**src/rtl/inst_loader.sv**
```systemverilog
// Boot loader: length-prefixed byte stream -> little-endian 32-bit words into imem,
// XOR checksum check, core held in reset until a verified image is resident.
module inst_loader_lane (
  input  logic       clock,
  input  logic       reset,
  input  logic       sel,
  input  logic [7:0] din,
  output logic [7:0] q,
  output logic [7:0] nxt
);
  // nxt lets the 4th byte land in the written word on the same edge it arrives
  assign nxt = sel ? din : q;

  always_ff @(posedge clock or negedge reset) begin
    if (!reset)   q <= '0;
    else if (sel) q <= din;
  end
endmodule

module inst_loader #(
  parameter int unsigned MAX_WORDS = 256,
  parameter logic [31:0] BASE_ADDR = 32'h0000_0000
) (
  input  logic        clock,
  input  logic        reset,
  input  logic        start,
  input  logic        byte_valid,
  input  logic [7:0]  byte_data,
  output logic        byte_ready,
  output logic        mem_we,
  output logic [31:0] mem_addr,
  output logic [31:0] mem_wdata,
  output logic        core_run,
  output logic        busy,
  output logic        done,
  output logic        error,
  output logic [15:0] loaded_words
);
  localparam int NUM_LANES = 4;

  typedef enum logic [2:0] {
    S_IDLE, S_LEN_LO, S_LEN_HI, S_DATA, S_WRITE, S_CSUM, S_DONE, S_ERR
  } state_t;

  state_t      state;
  logic [7:0]  len_lo;
  logic [15:0] len_n;
  logic [15:0] word_idx;
  logic [1:0]  byte_idx;
  logic [7:0]  csum;
  logic        acc;
  logic [15:0] n_hdr;
  logic [NUM_LANES-1:0]       lane_sel;
  logic [NUM_LANES-1:0][7:0]  lane_q;
  logic [NUM_LANES-1:0][7:0]  word_nxt;

  assign byte_ready = (state == S_LEN_LO) || (state == S_LEN_HI) ||
                      (state == S_DATA)   || (state == S_CSUM);
  assign busy   = byte_ready || (state == S_WRITE);
  assign mem_we = (state == S_WRITE);
  assign acc    = byte_valid && byte_ready;
  assign n_hdr  = {byte_data, len_lo};

  for (genvar i = 0; i < NUM_LANES; i++) begin : g_lane
    assign lane_sel[i] = acc && (state == S_DATA) && (byte_idx == 2'(i));
    inst_loader_lane u_lane (
      .clock (clock),
      .reset (reset),
      .sel   (lane_sel[i]),
      .din   (byte_data),
      .q     (lane_q[i]),
      .nxt   (word_nxt[i])
    );
  end

  always_ff @(posedge clock or negedge reset) begin
    if (!reset) begin
      state        <= S_IDLE;
      len_lo       <= '0;
      len_n        <= '0;
      word_idx     <= '0;
      byte_idx     <= '0;
      csum         <= '0;
      mem_addr     <= '0;
      mem_wdata    <= '0;
      core_run     <= 1'b0;
      done         <= 1'b0;
      error        <= 1'b0;
      loaded_words <= '0;
    end else begin
      case (state)
        S_IDLE, S_DONE, S_ERR: if (start) begin
          state        <= S_LEN_LO;
          word_idx     <= '0;
          byte_idx     <= '0;
          csum         <= '0;
          loaded_words <= '0;
          done         <= 1'b0;
          error        <= 1'b0;
          core_run     <= 1'b0;
        end
        S_LEN_LO: if (acc) begin
          len_lo <= byte_data;
          state  <= S_LEN_HI;
        end
        S_LEN_HI: if (acc) begin
          len_n <= n_hdr;
          if (n_hdr == 16'd0 || {16'd0, n_hdr} > 32'(MAX_WORDS)) begin
            state <= S_ERR;
            error <= 1'b1;
          end else begin
            state <= S_DATA;
          end
        end
        S_DATA: if (acc) begin
          csum     <= csum ^ byte_data;
          byte_idx <= byte_idx + 2'd1;
          if (byte_idx == 2'd3) begin
            mem_addr  <= BASE_ADDR + {14'd0, word_idx, 2'b00};
            mem_wdata <= word_nxt;
            state     <= S_WRITE;
          end
        end
        S_WRITE: begin
          word_idx     <= word_idx + 16'd1;
          loaded_words <= loaded_words + 16'd1;
          state        <= (word_idx + 16'd1 == len_n) ? S_CSUM : S_DATA;
        end
        S_CSUM: if (acc) begin
          if (byte_data == csum) begin
            state    <= S_DONE;
            done     <= 1'b1;
            core_run <= 1'b1;
          end else begin
            state <= S_ERR;
            error <= 1'b1;
          end
        end
        default: state <= S_IDLE;
      endcase
    end
  end
endmodule

```
**config.mk**
```make
export PLATFORM = asap7
export DESIGN_NAME = inst_loader
export DESIGN_NICKNAME = d
export VERILOG_FILES = /design/src/rtl/inst_loader.sv
export SDC_FILE = /design/constraint.sdc
export NUM_CORES = 1
export LEC_CHECK = 0
export BUFFER_PORTS_ARGS = -buffer_cell BUFx2_ASAP7_75t_R
export CAP_MARGIN = 20
export CELL_PAD_IN_SITES_DETAIL_PLACEMENT = 1
export CELL_PAD_IN_SITES_GLOBAL_PLACEMENT = 2
export CORE_ASPECT_RATIO = 1.75
export CORE_UTILIZATION = 36
export CORNER = TC
export CTS_CLUSTER_DIAMETER = 15
export CTS_CLUSTER_SIZE = 10
export DETAILED_ROUTE_END_ITERATION = 16
export PLACE_DENSITY_LB_ADDON = 0.2
export SLEW_MARGIN = 20
export SYNTH_ARGS = -nofsm -noshare
export SYNTH_HDL_FRONTEND = slang
export SYNTH_HIERARCHICAL = 1
export SYNTH_MINIMUM_KEEP_SIZE = 0
export SYNTH_SLANG_ARGS = --single-unit
export TNS_END_PERCENT = 50
```
**constraint.sdc**
```tcl
# times in ps, capacitances in fF
create_clock -name clock -period 390 [get_ports clock]
set_input_delay 58.5 -clock clock [delete_from_list [all_inputs] [get_ports clock]]
set_output_delay 58.5 -clock clock [all_outputs]
set_load 3 [all_outputs]
```
==> results.md, run 1 <==
- Flop pwr share: 34.7%
- Worst-path clk slew: 13 ps
- CTS tree: done
- Iteration-0 DRC Markers: 144
- Yosys Warn Count: 36
- M3 WL post-DR: 1280 um
- Synth Instances: 829
- CP Capture Type: primary output
- Layout cell share with drive strength beyond 1: 29.9%
- First-pass GRT wire length: 3850 um
- Peak supply drop: 4.28 mV
- Final Net Count: 1,077
- CP Class: reg2out
- Worst hold path type: in2async
- Number of global-route vias before repair: 7,515
- Critical Path Slowest Stage Cell: DFFASRHQNx1
- Total CTS buffers: 17
- Worst endpoint required time: 332 ps
- Status: completed
- GRT Util Overall: 7.48%
- GRT overflow: 0
- Final setup vio count: 0
- Critical path arrival: 299 ps
- Gate power share: 38.7%
- Vias: 7,507
- Netlist Area Pre-Place: 117 um2
- Largest net degree at the start of global routing: 50
- Pwr dens: 14,600 mW/mm2
- Post-DRT Antenna Nets: 0
- WL M4: 120 um
- FP Rows: 87
- Total die area: 403 um2
- Design area: 139 um2
- Die Ht: 25.8 um
- Relative slew slack: 51.9%
- Mean post-synth cell area: 0.141 um2
- Minimum clock period: 358 ps
- WL final: 2370 um
- Worst clock skew: 5.63 ps
- Crit-path max FO: 11
- Max Slew Vio Count: 0
- # H-tree levels: 4
- CP Launch Type: register
- Leak pwr: 103 nW
- Area delta synth->final: 19.4%
- Finished Layout Cells: 1,251
- Sw Pwr: 694 uW
- P_int: 1.33 mW
- Skew-Pair Late Insertion Delay: 78 ps
- Share of power burned in the clock network: 26.6%
- Max frequency: 2800 MHz
- DRT Pass-1 Iters: 2
- Placed Area: 132 um2
- GP Congestion: 0.536
- Die width: 15.6 um
- Fin Setup TNS: 0 ps
- Placed cells: 1,219
- RSZ-0062 raised after global routing: no
- Vias per std cell: 6.00
- DRC Markers: 0
- Number of port buffers: 81
- Crit-path max cell delay: 64 ps
- Num ports: 98
- CTS root buffer: BUFx8
- MaxCap Viol Count: 0
- Gates resized, CTS repair: 0
- Slew of the pin with the lowest slew margin: 154 ps
- Post-route clock period utilization: 91.7%
- Drt wl/cell: 1.89 um
- Sink Count: 151
- Crit-path cells: BUFx3 -> AND2x2 -> NAND2x1 -> INVx1 -> BUFx2
- Ant. Diodes: 0
- Sw frac: 34.2%
- Final hold vios: 0
- Starting density of the core: 36.6%
- Core Footprint: 318 um2
- Dpl hpwl: 1720 um
- Wl on M2: 895 um
- CTS max path bufs: 2
==> area by class of cell <==
cell class                      instances  area [um2]
Clock buffer                           25        6.33
Clock inverter                          6       0.496
Fill cell                            2066         179
Inverter                              149        6.55
Multi-Input combinational cell        462        47.0
Sequential cell                       151        57.2
Tap cell                              174        5.07
Tie cell                              167        7.30
Timing Repair Buffer                  117        9.30
==> sequential cells by signal, indices dropped and copies added, names as in the netlist <==
signal,count
len_n,16
byte_idx,2
word_idx,16
mem_wdata,32
csum,8
loaded_words,16
error,1
mem_addr,16
state,3
len_lo,8
g_lane.u_lane/q,32
done,1
==> repair_timing <==
action                                  in CTS  in global routing
setup buffers                                0                  0
endpoints found under the setup margin       0                  0
hold endpoints to repair                     7                  0
hold buffers                                 1                  0
==> per-stage QoR <==
stage          utilization, %  hold WS [ps]  total power [mW]  setup slack, ps
2_1_floorplan               -          37.3              1.35             2.09
6_report                 43.7          14.9              2.03             32.4
3_5_place_dp             41.6          61.1              1.51             39.5
5_1_grt                  43.7          13.0              2.11             13.8
4_1_cts                  43.7          11.7              2.05             24.8
3_3_place_gp             41.6          60.5              1.50             41.7
==> path summary, 6_finish.rpt <==
path	startpoint	end	slack, ps	cells after the start
setup / recovery	state[0]$_DFFE_PN0P_	mem_we	32	5
hold / removal	reset	mem_wdata[0]$_DFFE_PN0P_	15	2
setup reg to reg	state[1]$_DFFE_PN0P_	mem_wdata[25]$_DFFE_PN0P_	36	10
hold reg to reg	len_n[3]$_DFFE_PN0P_	len_n[3]$_DFFE_PN0P_	60	1
max in group asynchronous	reset	word_idx[6]$_DFFE_PN0P_	269	3
min in group clock	byte_data[5]	g_lane[2].u_lane/q[5]$_DFF_PN0_	25	2
==> worst max-delay path: cells and delay by family (launching register included) <==
family | cells | cell delay, ps
buffers and inverters | 3 | 76
DFF | 1 | 64
and+or+nand+nor | 2 | 77
==> routing by layer <==
| metal | vias up | GRT usage (%) | share of wire [%] |
|---|---|---|---|
| M7 | - | 0 | 0 |
| M6 | 0 | 0 | 0 |
| M5 | 0 | 2.66 | 3.0 |
| M4 | 57 | 2.01 | 5.1 |
| M3 | 229 | 16.5 | 54 |
| M2 | 4294 | 15.2 | 38 |
| M1 | 2927 | - | - |
==> cell usage in the layout (no fill, tap or decap), types with 2 or more instances in the layout <==
cell / count
DFFASRHQNx1: 151
TIEHIx1: 151
INVx1: 147
BUFx2: 85
AO21x1: 80
NAND2x1: 63
OA21x2: 60
AND2x2: 49
NOR2x1: 31
BUFx3: 31
AND3x1: 26
XNOR2x2: 26
OAI21x1: 17
OR3x1: 16
TIELOx1: 16
BUFx16f: 16
OR2x2: 15
OR4x1: 14
AOI21x1: 8
XOR2x2: 8
AND4x1: 7
OR5x1: 5
AO32x1: 5
OA211x2: 5
AND5x1: 5
OAI22x1: 5
BUFx8: 4
INVx3: 4
NAND2x2: 4
BUFx6f: 4
INVx2: 2
AOI22x1: 2
NAND3x1: 2
AOI211x1: 2
INVx5: 2
==> power groups by stage <==
stage               clock (mW)  sequential (mW)  combinational (mW)
floorplan                    0            0.704               0.649
global placement             0            0.713               0.786
detailed placement           0            0.714               0.792
CTS                      0.550            0.707               0.795
global route             0.565            0.716               0.833
finish                   0.539            0.705               0.785
No activity file was read; power rests on OpenSTA's default activity.
==> run 2: changes to the inputs <==
- BUFFER_PORTS_ARGS: -buffer_cell BUFx2_ASAP7_75t_R -> -buffer_cell BUFx4_ASAP7_75t_R
- CORE_ASPECT_RATIO: 1.75 -> 2
==> run 2 against run 1 <==
Register-to-register slack lost 18 ps; core utilization grew 0.85 points; fmax shrank 3.8%; via count is essentially flat; highest routed layer unchanged; sequential share of layout area shrank 0.82 points; setup slack lost 14 ps; die area grew 0.37%; largest power group unchanged; sequential power is essentially flat; combinational power grew 5.4%; total power grew 2.6%; critical path type is now reg2reg.
==> results.md, run 2 (synthesis gave the netlist of run 1 again) <==
- Status: completed (unchanged)
- Wl on M2: 832 um (was 895 um)
- RSZ-0062 raised after global routing: no (unchanged)
- CTS tree: done (unchanged)
- Worst-path clk slew: 13 ps (about the same)
- Pwr Total: 2.08 mW (was 2.03 mW)
- Flop pwr share: 33.8% (was 34.7%)
- Final Net Count: 1,076 (was 1,077)
- CP Class: reg2reg (was reg2out)
- Crit-path cells: OR5x1 -> OR4x1 -> OR5x1 -> OA211x2 -> AND4x2 -> OA211x2 (was BUFx3 -> AND2x2 -> NAND2x1 -> INVx1 -> BUFx2)
- WL final: 2380 um (was 2370 um)
- Number of global-route vias before repair: 7,542 (was 7,515)
- Fin Setup TNS: 0 ps (unchanged)
- Drt wl/cell: 1.89 um (about the same)
- Post-route clock period utilization: 95.3% (was 91.7%)
- Max Slew Vio Count: 0 (unchanged)
- Share of power burned in the clock network: 26.5% (was 26.6%)
- Core Footprint: 319 um2 (was 318 um2)
- Iteration-0 DRC Markers: 76 (was 144)
- GRT Util Overall: 7.48% (about the same)
- Placed cells: 1,230 (was 1,219)
- # H-tree levels: 4 (unchanged)
- Vias: 7,508 (was 7,507)
- Design area: 142 um2 (was 139 um2)
- Layout cell share with drive strength beyond 1: 29.9% (unchanged)
- Starting density of the core: 36.6% (about the same)
- Crit-path max cell delay: 84 ps (was 64 ps)
- CP Buf/Inv Count: 0 (was 3)
- CTS root buffer: BUFx8 (unchanged)
- Sw Pwr: 706 uW (was 694 uW)
- Dpl hpwl: 1770 um (was 1720 um)
- DRT Pass-1 Iters: 2 (unchanged)
- CTS max path bufs: 2 (unchanged)
- Largest regs: g_lane.u_lane/q: 32 flops, mem_wdata: 32 flops (unchanged)
- CP Launch Type: register (unchanged)
- Worst hold path type: in2async (unchanged)
- Final setup vio count: 0 (unchanged)
- Most frequent cells in the layout: DFFASRHQNx1, TIEHIx1, INVx1 (unchanged)
- Largest net degree at the start of global routing: 48 (was 50)
- MaxCap Viol Count: 0 (unchanged)
- Worst endpoint required time: 460 ps (was 332 ps)
- Relative slew slack: 51.4% (was 51.9%)
- M3 WL post-DR: 1350 um (was 1280 um)
- Sw frac: 33.9% (was 34.2%)
- Die width: 14.7 um (was 15.6 um)
- Minimum clock period: 372 ps (was 358 ps)
- P_int: 1.37 mW (was 1.33 mW)
- Skew-Pair Late Insertion Delay: 81 ps (was 78 ps)
- First-pass GRT wire length: 3830 um (was 3850 um)
- Max frequency: 2690 MHz (was 2800 MHz)
- Family with the most delay on the worst path: simple AND/OR/NAND/NOR gates (unchanged)
- Gate power share: 39.7% (was 38.7%)
- Placed Area: 135 um2 (was 132 um2)
- Sink Count: 151 (unchanged)
- Leak pwr: 110 nW (was 103 nW)
- GRT overflow: 0 (unchanged)
- Final hold vios: 0 (unchanged)
- DRC Markers: 0 (unchanged)
- Area delta synth->final: 21.9% (was 19.4%)
- Slew of the pin with the lowest slew margin: 155 ps (was 154 ps)
- Ant. Diodes: 0 (unchanged)
- Total die area: 404 um2 (was 403 um2)
- Post-DRT Antenna Nets: 0 (unchanged)
- Peak supply drop: 4.03 mV (was 4.28 mV)
- Pwr dens: 14,600 mW/mm2 (about the same)
- Total CTS buffers: 17 (unchanged)
- Num ports: 98 (unchanged)
- Crit-path max FO: 12 (was 11)
- Critical Path Slowest Stage Cell: OR5x1 (was DFFASRHQNx1)
- Number of port buffers: 81 (unchanged)
- WL M4: 137 um (was 120 um)
- CP Capture Type: register (was primary output)
- Critical path arrival: 441 ps (was 299 ps)
- Worst clock skew: 6.24 ps (was 5.63 ps)
- FP Rows: 93 (was 87)
- Fin util: 44.6% (was 43.7%)
- Die Ht: 27.5 um (was 25.8 um)
- Finished Layout Cells: 1,263 (was 1,251)
- Vias per std cell: 5.94 (was 6.00)
- GP Congestion: 0.542 (was 0.536)
==> run 2: worst paths after layout <==
check                      slack (ps)  cells after the start                         endpoint                     from
max                                18                      6             state[2]$_DFFE_PN0P_  word_idx[2]$_DFFE_PN0P_
min                                 9                      2      loaded_words[7]$_DFFE_PN0P_                    reset
max reg2reg                        18                      6             state[2]$_DFFE_PN0P_  word_idx[2]$_DFFE_PN0P_
min reg2reg                        60                      1             len_n[4]$_DFFE_PN0P_     len_n[4]$_DFFE_PN0P_
max in group asynchronous         268                      3  g_lane[3].u_lane/q[2]$_DFF_PN0_                    reset
min in group clock                 22                      2  g_lane[0].u_lane/q[7]$_DFF_PN0_             byte_data[7]
==> run 2: area by class of cell <==
type	count	area [um2]
clock buffer	23	6.21
clock inverter	9	0.787
fill	2069	177
inverter	149	6.55
multi-input combinational	462	47.0
sequential	151	57.2
tap	186	5.42
tie	167	7.30
timing repair buffer	116	11.6
==> run 2: timing repair <==
| item | in CTS | in global routing |
|---|---|---|
| setup buffers | 0 | 0 |
| hold buffers | 1 | 0 |
| resized for setup | 0 | 0 |
| endpoints found under the hold margin | 6 | 0 |
==> run 2: metal layers <==
layer / GRT usage [%] / part of all wire (%) / up-vias
M1: - / - / 2926
M2: 14.2 / 35 / 4281
M3: 17.4 / 57 / 250
M4: 2.29 / 5.7 / 51
M5: 2.12 / 2.5 / 0
M6: 0 / 0 / 0
M7: 0 / 0 / -
==> run 2: metrics by stage <==
stage	setup slack [ps]	hold slack (ps)
finish	18.3	9.15
global route	8.09	4.27
CTS	16.5	8.93
detailed placement	22.8	60.3
global placement	23.5	60.0
floorplan	2.09	37.3
==> run 2: power groups by stage <==
stage | sequential (mW) | combinational, mW | clock [mW]
3_5_place_dp | 0.713 | 0.833 | 0
3_3_place_gp | 0.711 | 0.827 | 0
2_1_floorplan | 0.704 | 0.649 | 0
5_1_grt | 0.714 | 0.874 | 0.573
6_report | 0.703 | 0.827 | 0.551
4_1_cts | 0.706 | 0.837 | 0.559
